`src/rtl/logic_unit_pipe_if.sv`:
```
// Handshake bundle for logic_unit_pipe: operand beat, result beat with flags,
// and the running count of delivered results.
interface logic_unit_pipe_if #(
  parameter int WIDTH   = 8,
  parameter int COUNT_W = 16
);
  logic               in_valid;
  logic               in_ready;
  logic [WIDTH-1:0]   in_a;
  logic [WIDTH-1:0]   in_b;
  logic [2:0]         in_op;
  logic               out_valid;
  logic               out_ready;
  logic [WIDTH-1:0]   out_result;
  logic               out_zero;
  logic               out_parity;
  logic [COUNT_W-1:0] xfer_count;

  modport master (
    output in_valid, in_a, in_b, in_op, out_ready,
    input  in_ready, out_valid, out_result, out_zero, out_parity, xfer_count
  );

  modport slave (
    input  in_valid, in_a, in_b, in_op, out_ready,
    output in_ready, out_valid, out_result, out_zero, out_parity, xfer_count
  );
endinterface

```
`src/rtl/logic_unit_pipe.sv`:
```
// Pipelined WIDTH-bit bitwise logic unit: valid/ready on both sides, PIPE_DEPTH
// backpressured stages carrying result plus zero/parity flags, output transfer counter.
module logic_unit_pipe #(
  parameter int WIDTH      = 8,
  parameter int PIPE_DEPTH = 2,
  parameter int COUNT_W    = 16
) (
  input logic              clk,
  input logic              rst_n,
  logic_unit_pipe_if.slave bus
);
  localparam int LAST = PIPE_DEPTH - 1;

  if (PIPE_DEPTH < 1 || PIPE_DEPTH > 4) begin : g_bad_depth
    $error("logic_unit_pipe: PIPE_DEPTH must be in 1..4");
  end

  typedef enum logic [2:0] {
    OP_AND  = 3'b000,
    OP_OR   = 3'b001,
    OP_XOR  = 3'b010,
    OP_NOT  = 3'b011,
    OP_NAND = 3'b100,
    OP_NOR  = 3'b101,
    OP_XNOR = 3'b110,
    OP_BUF  = 3'b111
  } op_e;

  typedef struct packed {
    logic [WIDTH-1:0] result;
    logic             zero;
    logic             parity;
  } stage_t;

  op_e                   w_op;
  stage_t                w_new;
  logic [PIPE_DEPTH-1:0] w_adv;
  logic [PIPE_DEPTH-1:0] w_src_valid;
  stage_t                w_src [PIPE_DEPTH];
  logic [PIPE_DEPTH-1:0] r_valid;
  stage_t                r_stage [PIPE_DEPTH];
  logic [COUNT_W-1:0]    r_xfer_count;

  // NOTE: every always_comb output gets a default first, so no path leaves it unassigned and no latch is inferred.
  always_comb begin
    w_op         = op_e'(bus.in_op);
    w_new.result = '0;
    case (w_op)
      OP_AND:  w_new.result = bus.in_a & bus.in_b;
      OP_OR:   w_new.result = bus.in_a | bus.in_b;
      OP_XOR:  w_new.result = bus.in_a ^ bus.in_b;
      OP_NOT:  w_new.result = ~bus.in_a;
      OP_NAND: w_new.result = ~(bus.in_a & bus.in_b);
      OP_NOR:  w_new.result = ~(bus.in_a | bus.in_b);
      OP_XNOR: w_new.result = ~(bus.in_a ^ bus.in_b);
      OP_BUF:  w_new.result = bus.in_a;
      default: w_new.result = '0;
    endcase
    w_new.zero   = (w_new.result == '0);
    w_new.parity = ^w_new.result;
  end

  // A stage advances when it is empty or everything downstream of it can move;
  // accumulating from the output end gives the same answer without a chained signal.
  always_comb begin
    logic w_room;
    w_adv  = '0;
    w_room = bus.out_ready;
    for (int i = LAST; i >= 0; i--) begin
      w_room   = w_room | ~r_valid[i];
      w_adv[i] = w_room;
    end
  end

  always_comb begin
    w_src_valid = '0;
    for (int i = 0; i < PIPE_DEPTH; i++) w_src[i] = w_new;
    w_src_valid[0] = bus.in_valid;
    for (int i = 1; i < PIPE_DEPTH; i++) begin
      w_src_valid[i] = r_valid[i-1];
      w_src[i]       = r_stage[i-1];
    end
  end

  // NOTE: sequential state uses <= so each stage samples its neighbour's pre-edge value.
  // NOTE: stage data is reset as well, because out_result/out_zero/out_parity must read 0/1/0 out of reset.
  always_ff @(posedge clk or negedge rst_n) begin
    if (!rst_n) begin
      r_valid <= '0;
      for (int i = 0; i < PIPE_DEPTH; i++) begin
        r_stage[i] <= '{result: '0, zero: 1'b1, parity: 1'b0};
      end
    end else begin
      for (int i = 0; i < PIPE_DEPTH; i++) begin
        if (w_adv[i]) begin
          r_valid[i] <= w_src_valid[i];
          if (w_src_valid[i]) r_stage[i] <= w_src[i];
        end
      end
    end
  end

  always_ff @(posedge clk or negedge rst_n) begin
    if (!rst_n) begin
      r_xfer_count <= '0;
    end else if (r_valid[LAST] && bus.out_ready) begin
      r_xfer_count <= r_xfer_count + COUNT_W'(1);
    end
  end

  assign bus.in_ready   = rst_n & w_adv[0];
  assign bus.out_valid  = r_valid[LAST];
  assign bus.out_result = r_stage[LAST].result;
  assign bus.out_zero   = r_stage[LAST].zero;
  assign bus.out_parity = r_stage[LAST].parity;
  assign bus.xfer_count = r_xfer_count;
endmodule
```
`src/flat_wrapper.sv`:
```
// flat-port wrapper written by rule: the top's interface ports become plain ports
module logic_unit_pipe_flat 
#(
  parameter int WIDTH      = 8,
  parameter int PIPE_DEPTH = 2,
  parameter int COUNT_W    = 16
)
  (clk, rst_n, bus_in_valid, bus_in_a, bus_in_b, bus_in_op, bus_out_ready, bus_in_ready, bus_out_valid, bus_out_result, bus_out_zero, bus_out_parity, bus_xfer_count);
  logic_unit_pipe_if #(.WIDTH(WIDTH), .COUNT_W(COUNT_W)) bus_i ();
  input logic clk;
  input logic rst_n;
  input wire logic [$bits(bus_i.in_valid)-1:0] bus_in_valid;
  input wire logic [$bits(bus_i.in_a)-1:0] bus_in_a;
  input wire logic [$bits(bus_i.in_b)-1:0] bus_in_b;
  input wire logic [$bits(bus_i.in_op)-1:0] bus_in_op;
  input wire logic [$bits(bus_i.out_ready)-1:0] bus_out_ready;
  output wire logic [$bits(bus_i.in_ready)-1:0] bus_in_ready;
  output wire logic [$bits(bus_i.out_valid)-1:0] bus_out_valid;
  output wire logic [$bits(bus_i.out_result)-1:0] bus_out_result;
  output wire logic [$bits(bus_i.out_zero)-1:0] bus_out_zero;
  output wire logic [$bits(bus_i.out_parity)-1:0] bus_out_parity;
  output wire logic [$bits(bus_i.xfer_count)-1:0] bus_xfer_count;
  assign bus_i.in_valid = bus_in_valid;
  assign bus_i.in_a = bus_in_a;
  assign bus_i.in_b = bus_in_b;
  assign bus_i.in_op = bus_in_op;
  assign bus_i.out_ready = bus_out_ready;
  assign bus_in_ready = bus_i.in_ready;
  assign bus_out_valid = bus_i.out_valid;
  assign bus_out_result = bus_i.out_result;
  assign bus_out_zero = bus_i.out_zero;
  assign bus_out_parity = bus_i.out_parity;
  assign bus_xfer_count = bus_i.xfer_count;
  logic_unit_pipe #(.WIDTH(WIDTH), .PIPE_DEPTH(PIPE_DEPTH), .COUNT_W(COUNT_W)) u_core (.clk(clk), .rst_n(rst_n), .bus(bus_i));
endmodule
```
`config.mk`:
```
export PLATFORM = asap7
export DESIGN_NAME = logic_unit_pipe_flat
export DESIGN_NICKNAME = d
export VERILOG_FILES = /design/src/rtl/logic_unit_pipe_if.sv /design/src/rtl/logic_unit_pipe.sv /design/src/flat_wrapper.sv
export SDC_FILE = /design/constraint.sdc
export NUM_CORES = 1
export LEC_CHECK = 0
export ABC_AREA = 1
export ABC_CLOCK_PERIOD_IN_PS = 340
export CAP_MARGIN = 20
export CORE_MARGIN = 1
export CORE_UTILIZATION = 45
export CORNER = BC
export CTS_BUF_LIST = BUFx8_ASAP7_75t_R
export DETAILED_ROUTE_END_ITERATION = 6
export DONT_BUFFER_PORTS = 1
export GPL_ROUTABILITY_DRIVEN = 0
export PLACE_DENSITY = 0.6
export SLEW_MARGIN = 20
export SYNTH_ARGS = -nofsm -noshare
export SYNTH_HDL_FRONTEND = slang
export SYNTH_SLANG_ARGS = --single-unit
```
`constraint.sdc`:
```
# times in ps, capacitances in fF
create_clock -name clk -period 340 [get_ports clk]
set_input_delay 102 -clock clk [delete_from_list [all_inputs] [get_ports clk]]
set_output_delay 102 -clock clk [all_outputs]
set_load 5 [all_outputs]
```
# [Word-level counts from Yosys, hierarchy flattened]
# Index checks and enable logic that the tools add are counted.
[totals] mem_bits_ro=0 latchBits=0 in_bits=23 out_inout_bits=28 ram_bits=0 elab_cells=36 regBits=38 memories=0
[op_classes] add_sub_neg=1 n_div=0 multipliers=0 muxes=1 bitwise=12 shifts=0 n_eq_ne=7 reduce_logical=6 magnitude_cmp=0
[op_table] cell="8-bit case mux with 8 select lines" n=1
[op_table] cell="8-bit inverter" n=4
[op_table] cell="16-bit by 1-bit adder with 16-bit output, second input constant" n=1
[op_table] cell="3-bit == test, second input constant" n=4
[op_table] cell="8-bit bitwise AND" n=1
[op_table] cell="8-bit logical NOT" n=1
[op_table] cell="8-bit bitwise OR" n=1
[op_table] cell="8-bit parity" n=1
[op_table] cell="8-bit bitwise XOR" n=1
[op_table] cell="3-bit by 2-bit == test with 1-bit output, second input constant" n=2
[op_table] cell="2-bit AND reduction" n=2
[op_table] cell="3-bit by 1-bit == test with 1-bit output, second input constant" n=1
[op_table] cell="3-bit logical NOT" n=1
[op_table] cell="1-bit inverter" n=2
[op_table] cell="1-bit bitwise OR" n=2
[op_table] cell="1-bit bitwise AND" n=1
[op_table] cell="1-bit logical AND" n=1

# [Depth between registers and ports, before layout]
# Gate-level depths: netlist (run 1).
[logic_depth] word_depth=4 ltp_mapped=12 ltp_nobuf=10

# [Least setup slack after synthesis (run 1)]
# OpenSTA, ideal clock, no wires.
[synth_path] kind="in2reg" start="input port bus_in_op[1]" end="register u_core.r_stage[10] in the netlist's numbering" setup_slack_ps=60.0 setup_ps=15.2 required_ps=324.8 stages=12 n_path_buf=2 t_arrival_ps=264.8 cell_sequence="BUFx6f > INVx4 > NAND2x2 > BUFx12f > OAI21x1 > NAND2x1 > NAND2x1 > NOR2x2 > XOR2x1 > XOR2x2 > XOR2x1 > AOI21x1"
[synth_via] elab_chain_cells=3
[synth_lines] item="start: declaration" line_no="flat_wrapper.sv:15" source="input wire logic [$bits(bus_i.in_op)-1:0] bus_in_op;"
[synth_lines] item="3-bit == test, or another cell as far along" line_no="logic_unit_pipe.sv:48" source="case (w_op)"
[synth_lines] item="8-bit case mux with 8 select lines *" line_no="logic_unit_pipe.sv:48"
[synth_lines] item="8-bit parity *" line_no="logic_unit_pipe.sv:60" source="w_new.parity = ^w_new.result;"
[synth_lines] item="end signal: indexed assignment" line_no="logic_unit_pipe.sv:91" source="r_stage[i] <= '{result: '0, zero: 1'b1, parity: 1'b0};"
[synth_lines] item="end signal: indexed assignment" line_no="logic_unit_pipe.sv:97" source="if (w_src_valid[i]) r_stage[i] <= w_src[i];"
[synth_lines] item="end: declaration" line_no="logic_unit_pipe.sv:41" source="stage_t r_stage [PIPE_DEPTH];"
# Every way passes the cells marked *; elsewhere a longest branch is shown, timed or not.
# A chain may end at the register's enable or synchronous reset.

# [Worst setup path after layout (run 1)]
[layout_path] start="input port bus_out_ready" end="output port bus_in_ready"
[layout_via] elab_chain_cells=3
[layout_lines] item="start: declaration" line_no="flat_wrapper.sv:16" source="input wire logic [$bits(bus_i.out_ready)-1:0] bus_out_ready;"
[layout_lines] item="1-bit bitwise OR (2 in a row)" line_no="logic_unit_pipe.sv:70" source="w_room = w_room | ~r_valid[i];"
[layout_lines] item="1-bit bitwise AND" line_no="logic_unit_pipe.sv:111" source="assign bus.in_ready = rst_n & w_adv[0];"
[layout_lines] item="end: declaration" line_no="flat_wrapper.sv:17" source="output wire logic [$bits(bus_i.in_ready)-1:0] bus_in_ready;"
# No other way between the ends.

==> results of run 1 <==
## through the flow
step                      area, sq um  setup WS, ps
after CTS                        49.0          71.7
after detailed placement         47.9          67.3
after floorplan                  47.7          60.0
after global placement           47.9          68.6
final                            49.0          72.2
after global routing             49.0          69.3
## worst max path at each step
stage | startpoint | depth (start not counted) | endpoint
floorplan | bus_in_op[1] | 12 | u_core.r_stage[10]$_DFFE_PN0P_
global placement | bus_in_op[2] | 10 | u_core.r_stage[10]$_DFFE_PN0P_
detailed placement | bus_in_op[2] | 9 | u_core.r_stage[10]$_DFFE_PN0P_
CTS | bus_out_ready | 3 | bus_in_ready
global route | bus_out_ready | 3 | bus_in_ready
finish | bus_out_ready | 3 | bus_in_ready
## worst register-to-register path, stage delays in order, from the launching register on
cell	delay [ps]
DFFASRHQNx1	49
NOR2x1	25
NAND2x1	23
NOR2x1	15
NAND2x1	16
NOR2x1	15
AND2x2	21
AND3x1	14
XOR2x2	24
## Yosys cell counts, types with 3 or more instances
cell type,instances
AND2x2,9
AND4x1,4
AO21x1,8
AOI21x1,10
BUFx2,13
BUFx6f,4
DFFASRHQNx1,38
INVx1,53
NAND2x1,54
NAND2x2,8
NAND3x1,3
NOR2x1,59
NOR2x2,10
NOR3x1,3
OA21x2,18
OAI21x1,34
OR4x1,3
XNOR2x2,4
XOR2x1,4
XOR2x2,16
## state kept, by name (all words and copies together) (netlist names)
| signal | cells |
|---|---|
| u_core.bus.xfer_count | 16 |
| u_core.r_stage | 10 |
| u_core.bus.out_result | 8 |
| u_core.r_valid | 2 |
| u_core.bus.out_parity | 1 |
| u_core.bus.out_zero | 1 |
## per-layer routing
layer	vias to the layer above	share of wire	track usage
M7	-	0	0
M6	0	0	0
M5	0	0.042	0.0193
M4	28	0.095	0.0224
M3	125	0.45	0.112
M2	1461	0.41	0.140
M1	1116	-	-
## cell type report
| class | instances | area, sq um | area share |
|---|---|---|---|
| Multi-Input combinational cell | 251 | 27.0 | 0.552 |
| Sequential cell | 38 | 14.4 | 0.294 |
| Inverter | 56 | 2.58 | 0.0527 |
| Tap cell | 74 | 2.16 | 0.0441 |
| Tie cell | 38 | 1.66 | 0.0339 |
| Clock buffer | 6 | 1.05 | 0.0214 |
| Timing Repair Buffer | 1 | 0.0875 | 0.00179 |
## kinds of logic (layout without fill, tap and decap cells)
group,Yosys count,count (layout)
and+or+nand+nor,156,156
buffers and inverters,76,63
AOI/OAI and AO/OA,70,70
DFF,38,38
xor gates and xnor gates,25,25
other,1,38
## where the power goes
group | internal, mW | switching (mW) | total [mW]
clock | 0.0797 | 0.0513 | 0.131
combinational | 0.0978 | 0.153 | 0.251
sequential | 0.200 | 0.0246 | 0.224
==> flow_metrics.env, run 1 <==
export IMPL_clockBufferDepth=2
export IMPL_rows=37
export IMPL_cts_resized=0
export IMPL_fillCellCount=543
export IMPL_firstDrtPassIters=4
export IMPL_synth_distinct_cells=30
export IMPL_holdPathEnd="u_core.bus.out_result[4]$_DFFE_PN0P_"
export IMPL_p_per_area_mw_per_mm2=12400
export IMPL_ys_seq_elements=38
export IMPL_htree_levels=2
export IMPL_synth_avg_cell_area_sq_um=0.126
export IMPL_yosysSeqAreaShare=0.313
export IMPL_synth_largest_area_cell="DFFASRHQNx1"
export IMPL_post_cts_setup_buffers=0
export IMPL_cts_tree="done"
export IMPL_syn_area_sq_um=46.1
export IMPL_cts_root_buffer="BUFx8"
export IMPL_utilization=0.488
export IMPL_synth_comb_area_leader="simple AND/OR/NAND/NOR gates"
export IMPL_post_synth_xor_area_fraction=0.0886
export IMPL_async_reset_ff_frac=1.00
export IMPL_ctsHoldBuffers=0
export IMPL_clock_latency_ps=35
export IMPL_cp_slowest_stage_delay_ps=29
export IMPL_overflow=0
export IMPL_vias_per_cell=5.88
export IMPL_p_total_mw=0.606
export IMPL_crit_arrival_ps=166
export IMPL_worstMarginPinSlew_ps=118
export IMPL_synth_top_area_frac=0.313
export IMPL_m3_length_um=310
export IMPL_dp_cells=458
export IMPL_fp_dieW_um=12.1
export IMPL_ir_drop_mv=4.36
export IMPL_initial_core_util=0.459
export IMPL_fin_crit_sh=0.788
export IMPL_max_freq_ghz=3.73
export IMPL_tns_ps=0
export IMPL_layout_commonest_cell="NOR2x1"
export IMPL_wire_per_inst_um=1.47
export IMPL_drc_errors=0
export IMPL_maxSlewHeadroom=0.632
export IMPL_wirelength_um=683
export IMPL_slew_viol_final=0
export IMPL_ant_nets=0
export IMPL_num_vias=2730
export IMPL_path_class="in -> out"
export IMPL_finalNonFillerCells=464
export IMPL_drt_iter0_drc=10
export IMPL_crit_top_cell="NOR2x1"
export IMPL_nNetsFinal=414
export IMPL_r2r_end="u_core.bus.xfer_count[8]$_DFFE_PN0P_"
export IMPL_r2r_worst_path_cells=8
export IMPL_n_antenna_cell=0
export IMPL_drive_gt1_frac=0.192
export IMPL_grt_max_degree=40
export IMPL_crit_path_end_kind="primary output"
export IMPL_grt_pass1_wl_um=1170
export IMPL_min_from="u_core.r_stage[16]$_DFFE_PN0P_"
export IMPL_crit_path_max_fanout=10
export IMPL_dp_hpwl_um=548
export IMPL_final_cell_mix="NOR2x1, NAND2x1, INVx1, DFFASRHQNx1, TIEHIx1"
export IMPL_finClkSkew_ps=1.38
export IMPL_critPathBufInv=0
export IMPL_clk_pin_slew_ps=10
export IMPL_min_period_ps=268
export IMPL_crit_required_ps=238
export IMPL_setup_worst_path_start_class="input pin"
export IMPL_p_leak_nw=26.2
export IMPL_rsz0062_at_grt="false"
export IMPL_cts_buffers_inserted=5
export IMPL_synthSimpleGateAreaFrac=0.331
export IMPL_wl_m2_um=277
export IMPL_synthCells=366
export IMPL_coreArea_sq_um=100
export IMPL_die_area_sq_um=147
export IMPL_cp_top_family="simple AND/OR/NAND/NOR gates"
export IMPL_numPortBuffers=0
export IMPL_synth_compound_area_frac=0.166
export IMPL_ys_warn_count=1
export IMPL_whs_ps=46.7
export IMPL_outcome="completed"
export IMPL_final_hold_viol_count=0
export IMPL_r2r_slack_ps=126
export IMPL_r2r_start="u_core.r_valid[1]$_DFFE_PN0P_"
export IMPL_crit_chain="NOR2x1 -> AND2x2 -> NOR2x1"
export IMPL_m4_length_um=65
export IMPL_die_h_um=12.1
export IMPL_finalSetupViolations=0
export IMPL_slowest_stage="AND2x2"
export IMPL_synth_adder_area_share=0
export IMPL_clock_sinks=38
export IMPL_ioPinCount=51
export IMPL_drv_cap=0
export IMPL_area_delta_synth_final_pct=6.27
export IMPL_yosys_top_cells_area="DFFASRHQNx1, NOR2x1, NAND2x1"
export IMPL_synth_main_ff_cell="DFFASRHQNx1"
export IMPL_grt_total_usage=0.0597
export IMPL_grt_pass1_vias=2577
export IMPL_min_path_type="reg -> reg"
export IMPL_min_delay_path_depth=2
(Power assumes the default switching activity.)
==> inputs of run 2 (changes only) <==
--- a/config.mk
+++ b/config.mk
@@ -6,7 +6,7 @@
 export NUM_CORES = 1
 export LEC_CHECK = 0
 export ABC_AREA = 1
-export ABC_CLOCK_PERIOD_IN_PS = 340
+export ABC_CLOCK_PERIOD_IN_PS = 280
 export CAP_MARGIN = 20
 export CORE_MARGIN = 1
 export CORE_UTILIZATION = 45
==> constraint.sdc (replaced) <==
# times in ps, capacitances in fF
create_clock -name clk -period 280 [get_ports clk]
set_input_delay 84 -clock clk [delete_from_list [all_inputs] [get_ports clk]]
set_output_delay 84 -clock clk [all_outputs]
set_load 5 [all_outputs]
==> run 2 against run 1 <==
Global-route usage decreased by 0.11 points. Critical path depth unchanged. Worst hold slack got worse by 17 ps. Final cell count increased by 0.65%. Setup slack got worse by 34 ps. Sequential power increased by 21%. Utilization increased by 0.073 points. Cell area increased by 0.15%. Clock-buffer cell count decreased by 1. Non-clock buffer count increased by 1. Sequential share of layout area about the same. Combinational power increased by 22%. Highest routed layer unchanged.
==> flow_metrics.env, run 2 (same netlist as run 1, synthesis figures left out) <==
export IMPL_ant_nets=0
export IMPL_cts_resized=0
export IMPL_final_cell_mix="NOR2x1, INVx1, NAND2x1, DFFASRHQNx1, TIEHIx1"
export IMPL_largest_reg_flops=16
export IMPL_crit_top_cell="NOR2x1"
export IMPL_fillCellCount=531
export IMPL_tns_ps=0
export IMPL_wirelength_um=684
export IMPL_r2r_worst_path_cells=6
export IMPL_p_sw_mw=0.284
export IMPL_final_hold_viol_count=0
export IMPL_drt_iter0_drc=36
export IMPL_grt_total_usage=0.0586
export IMPL_min_period_ps=242
export IMPL_crit_arrival_ps=158
export IMPL_slew_viol_final=0
export IMPL_wire_per_inst_um=1.46
export IMPL_p_leak_nw=26.2
export IMPL_max_freq_ghz=4.14
export IMPL_critPathLaunch="u_core.r_valid[1]$_DFFE_PN0P_"
export IMPL_finalSetupViolations=0
export IMPL_drc_errors=0
export IMPL_clk_pin_slew_ps=12
export IMPL_r2r_slack_ps=74
export IMPL_die_area_sq_um=147
export IMPL_crit_path_end_kind="primary output"
export IMPL_ir_drop_mv=4.80
export IMPL_outcome="completed"
export IMPL_place_ws_ps=26.6
export IMPL_setup_slack_ps=38.3
export IMPL_area_delta_synth_final_pct=6.42
export IMPL_p_per_area_mw_per_mm2=14900
export IMPL_crit_required_ps=196
export IMPL_setup_worst_path_start_class="flip-flop"
export IMPL_slowest_stage="DFFASRHQNx1"
export IMPL_cts_root_buffer="BUFx8"
export IMPL_initial_core_util=0.459
export IMPL_fp_dieW_um=12.1
export IMPL_min_path_type="in -> async"
export IMPL_layout_commonest_cell="NOR2x1"
export IMPL_switching_share=0.389
export IMPL_grt_pass1_vias=2536
export IMPL_crit_chain="NOR2x1 -> AND2x2 -> NOR2x1"
export IMPL_cp_num_cells=3
export IMPL_clock_sinks=38
export IMPL_r2r_end="u_core.bus.xfer_count[14]$_DFFE_PN0P_"
export IMPL_die_h_um=12.1
export IMPL_rows=37
export IMPL_drv_cap=0
export IMPL_vias_per_cell=5.76
export IMPL_grt_max_degree=40
export IMPL_coreArea_sq_um=100
export IMPL_drive_gt1_frac=0.193
export IMPL_cts_tree="done"
export IMPL_n_antenna_cell=0
export IMPL_clock_latency_ps=36
export IMPL_rsz0062_at_grt="false"
export IMPL_num_vias=2688
export IMPL_path_class="reg -> out"
export IMPL_critPathBufInv=0
export IMPL_numPortBuffers=0
export IMPL_dp_hpwl_um=553
export IMPL_use_m2=0.142
export IMPL_gr_usage_m3=0.106
export IMPL_r2r_start="u_core.bus.xfer_count[4]$_DFFE_PN0P_"
export IMPL_clkPwrFrac=0.209
export IMPL_fin_crit_sh=0.863
export IMPL_top_usage_layer="M2"
export IMPL_multi_input_area_sq_um=27.0
export IMPL_finClkSkew_ps=1.84
export IMPL_seq_power_share=0.373
export IMPL_firstDrtPassIters=3
export IMPL_p_comb_frac=0.418
export IMPL_clockBufferDepth=2
export IMPL_p_total_mw=0.729
export IMPL_gr_usage_m4=0.0186
export IMPL_maxSlewHeadroom=0.622
export IMPL_cp_top_family="simple AND/OR/NAND/NOR gates"
export IMPL_htree_levels=2
export IMPL_post_cts_setup_buffers=0
export IMPL_ctsHoldBuffers=0
export IMPL_regArea_sq_um=14.4
export IMPL_ioPinCount=51
export IMPL_cp_slowest_stage_delay_ps=49
export IMPL_p_int_mw=0.446
export IMPL_worstMarginPinSlew_ps=121
export IMPL_crit_path_max_fanout=10
export IMPL_dp_cells=459
export IMPL_grt_pass1_wl_um=1160
export IMPL_nNetsFinal=415
export IMPL_utilization=0.489
export IMPL_cts_buffers_inserted=5
export IMPL_finalNonFillerCells=467
export IMPL_overflow=0
[run 2: cell count changes in the layout (fill, tap and decap cells not counted)]
cell / previous run / this run
INVx3: 1 / 2
INVx1: 53 / 55
BUFx3: 1 / 2
BUFx8: 6 / 5
[run 2: area by class of cell]
| cell class | count | area share |
|---|---|---|
| Tie cell | 38 | 0.0339 |
| Clock inverter | 3 | 0.00327 |
| Timing Repair Buffer | 2 | 0.00357 |
| Clock buffer | 5 | 0.0178 |
| Inverter | 56 | 0.0526 |
| Sequential cell | 38 | 0.294 |
| Tap cell | 74 | 0.0440 |
| Multi-Input combinational cell | 251 | 0.551 |
[run 2: how the worst max path moves through the flow]
stage,to,slack (ps)
floorplan,u_core.r_stage[10]$_DFFE_PN0P_,18
global placement,u_core.r_stage[10]$_DFFE_PN0P_,28
detailed placement,u_core.r_stage[10]$_DFFE_PN0P_,27
CTS,bus_in_ready,38
global route,bus_in_ready,32
finish,bus_in_ready,38
[run 2: per-stage QoR]
step	cell area [sq um]	hold slack [ps]
after floorplan	47.7	42.9
after global placement	48.0	45.6
after detailed placement	48.0	46.0
after CTS	49.0	29.2
after global routing	49.0	27.4
final	49.0	29.4
[run 2: layer usage]
| layer | wire length, um | part of all wire | vias to the layer above |
|---|---|---|---|
| M1 | - | - | 1122 |
| M2 | 299 | 0.44 | 1447 |
| M3 | 300 | 0.44 | 90 |
| M4 | 51 | 0.075 | 29 |
| M5 | 32 | 0.047 | 0 |
| M6 | 0 | 0 | 0 |
| M7 | 0 | 0 | - |
[run 2: power groups by stage]
| stage | registers (mW) | clock network [mW] | logic, mW |
|---|---|---|---|
| detailed placement | 0.276 | 0 | 0.307 |
| finish | 0.272 | 0.153 | 0.305 |
| floorplan | 0.273 | 0 | 0.311 |
| CTS | 0.272 | 0.155 | 0.308 |
| global route | 0.275 | 0.161 | 0.320 |
| global placement | 0.276 | 0 | 0.306 |
==> inputs of run 3 (changes only) <==
--- a/config.mk
+++ b/config.mk
@@ -16,6 +16,7 @@
 export DONT_BUFFER_PORTS = 1
 export GPL_ROUTABILITY_DRIVEN = 0
 export PLACE_DENSITY = 0.6
+export REMOVE_ABC_BUFFERS = 1
 export SLEW_MARGIN = 20
 export SYNTH_ARGS = -nofsm -noshare
 export SYNTH_HDL_FRONTEND = slang
==> run 3 against run 2 <==
Power up 1.7%. Critical path depth is the same. Critical endpoint unchanged. Cell area increased by 0.24%. Register-to-register slack worse by 10 ps. Clock skew shrank 0.079 ps. Combinational power barely moved.
==> flow_metrics.env, run 3 (same netlist as run 1, synthesis figures left out) <==
export IMPL_outcome="completed"
export IMPL_r2r_end="u_core.bus.xfer_count[8]$_DFFE_PN0P_"
export IMPL_p_total_mw=0.742
export IMPL_cts_root_buffer="BUFx8"
export IMPL_largest_reg_flops=16
export IMPL_crit_arrival_ps=157
export IMPL_nNetsFinal=415
export IMPL_drive_gt1_frac=0.196
export IMPL_clkPwrFrac=0.223
export IMPL_crit_path_max_fanout=10
export IMPL_die_h_um=12.1
export IMPL_seq_power_share=0.366
export IMPL_p_comb_frac=0.410
export IMPL_die_area_sq_um=147
export IMPL_n_antenna_cell=0
export IMPL_r2r_slack_ps=64
export IMPL_wirelength_um=689
export IMPL_fillCellCount=570
export IMPL_whs_ps=31.1
export IMPL_crit_end="bus_in_ready"
export IMPL_layout_commonest_cell="NOR2x1"
export IMPL_worstMarginPinSlew_ps=119
export IMPL_coreArea_sq_um=100
export IMPL_min_period_ps=241
export IMPL_fp_dieW_um=12.1
export IMPL_p_int_mw=0.460
export IMPL_drt_iter0_drc=53
export IMPL_finalSetupViolations=0
export IMPL_wire_per_inst_um=1.48
export IMPL_slowest_stage="DFFASRHQNx1"
export IMPL_r2r_worst_path_cells=8
export IMPL_p_per_area_mw_per_mm2=15100
export IMPL_cts_tree="done"
export IMPL_min_path_type="in -> async"
export IMPL_drc_errors=0
export IMPL_maxSlewHeadroom=0.627
export IMPL_cp_top_family="simple AND/OR/NAND/NOR gates"
export IMPL_top_usage_layer="M2"
export IMPL_ant_nets=0
export IMPL_critPathBufInv=0
export IMPL_vias_per_cell=5.80
export IMPL_max_freq_ghz=4.15
export IMPL_crit_path_end_kind="primary output"
export IMPL_use_m2=0.142
export IMPL_grt_total_usage=0.0607
export IMPL_ir_drop_mv=5.90
export IMPL_path_class="reg -> out"
export IMPL_r2r_start="u_core.r_valid[1]$_DFFE_PN0P_"
export IMPL_rsz0062_at_grt="false"
export IMPL_tns_ps=0
export IMPL_dp_hpwl_um=557
export IMPL_setup_worst_path_start_class="flip-flop"
export IMPL_overflow=0
export IMPL_final_cell_mix="NOR2x1, INVx1, NAND2x1, DFFASRHQNx1, TIEHIx1"
export IMPL_cts_resized=0
export IMPL_utilization=0.490
export IMPL_crit_chain="NOR2x1 -> AND2x2 -> NOR2x1"
export IMPL_critPathLaunch="u_core.r_valid[1]$_DFFE_PN0P_"
export IMPL_clock_sinks=38
export IMPL_cp_num_cells=3
export IMPL_cts_buffers_inserted=5
export IMPL_grt_pass1_wl_um=1200
export IMPL_gr_usage_m4=0.0257
export IMPL_multi_input_area_sq_um=27.0
export IMPL_switching_share=0.380
export IMPL_cp_slowest_stage_delay_ps=49
export IMPL_initial_core_util=0.459
export IMPL_num_vias=2708
export IMPL_finClkSkew_ps=1.76
export IMPL_grt_max_degree=40
export IMPL_clock_latency_ps=36
export IMPL_firstDrtPassIters=3
export IMPL_grt_pass1_vias=2576
export IMPL_fin_crit_sh=0.860
export IMPL_clk_pin_slew_ps=11
export IMPL_slew_viol_final=0
export IMPL_ioPinCount=51
export IMPL_clockBufferDepth=2
export IMPL_area_delta_synth_final_pct=6.68
export IMPL_numPortBuffers=0
export IMPL_htree_levels=2
export IMPL_crit_required_ps=196
export IMPL_p_leak_nw=26.4
export IMPL_rows=37
export IMPL_drv_cap=0
export IMPL_post_cts_setup_buffers=0
export IMPL_gr_usage_m3=0.113
export IMPL_ctsHoldBuffers=0
export IMPL_final_hold_viol_count=0
export IMPL_regArea_sq_um=14.4
export IMPL_p_sw_mw=0.282
export IMPL_crit_top_cell="NOR2x1"
==> run 3: changes by cell type in the layout (fill, tap and decap cells not counted), sizes merged <==
cell	delta
INV	-1
BUF	+1
==> run 3: metrics by stage <==
| stage | instance area (sq um) | instances | setup slack, ps |
|---|---|---|---|
| floorplan | 45.7 | 383 | 37.8 |
| global placement | 48.0 | 459 | 26.6 |
| detailed placement | 48.0 | 459 | 26.0 |
| CTS | 49.1 | 467 | 38.5 |
| global route | 49.1 | 467 | 32.7 |
| finish | 49.1 | 467 | 39.1 |
==> run 3: cell type report <==
type | instances | area share
clock buffers | 6 | 0.0214
clock inverters | 2 | 0.00208
inverters | 56 | 0.0525
multi-input cells | 251 | 0.550
flip-flops and latches | 38 | 0.293
well taps | 74 | 0.0439
tie cells | 38 | 0.0338
repair buffers | 2 | 0.00356
==> run 3: worst min path at each step <==
stage                                          startpoint  slack (ps)                               endpoint
finish                                              rst_n          31  u_core.bus.xfer_count[15]$_DFFE_PN0P_
global route                                        rst_n          29  u_core.bus.xfer_count[10]$_DFFE_PN0P_
CTS                                                 rst_n          30   u_core.bus.xfer_count[7]$_DFFE_PN0P_
detailed placement  u_core.bus.xfer_count[13]$_DFFE_PN0P_          46  u_core.bus.xfer_count[13]$_DFFE_PN0P_
global placement    u_core.bus.xfer_count[13]$_DFFE_PN0P_          46  u_core.bus.xfer_count[13]$_DFFE_PN0P_
floorplan           u_core.bus.xfer_count[13]$_DFFE_PN0P_          43  u_core.bus.xfer_count[13]$_DFFE_PN0P_
==> run 3: worst register-to-register path, stage delays in order, from the launching register on <==
cell and delay [ps]:
DFFASRHQNx1 49, NOR2x1 25, NAND2x1 22, NOR2x1 16, NAND2x1 16, NOR2x1 16
AND2x2 21, AND3x1 14, XOR2x2 24
==> run 3: power groups by stage <==
stage                     clock [mW]  combinational (mW)  sequential [mW]
after global routing           0.174               0.320            0.275
after CTS                      0.169               0.308            0.273
final                          0.166               0.304            0.272
after detailed placement           0               0.307            0.277
after floorplan                    0               0.288            0.273
after global placement             0               0.306            0.276
==> run 3: routing by layer <==
layer | share of wire | wire length [um] | up-vias
M1 | - | - | 1120
M5 | 0.035 | 24 | 0
M2 | 0.42 | 288 | 1463
M7 | 0 | 0 | -
M6 | 0 | 0 | 0
M3 | 0.44 | 306 | 101
M4 | 0.10 | 70 | 24
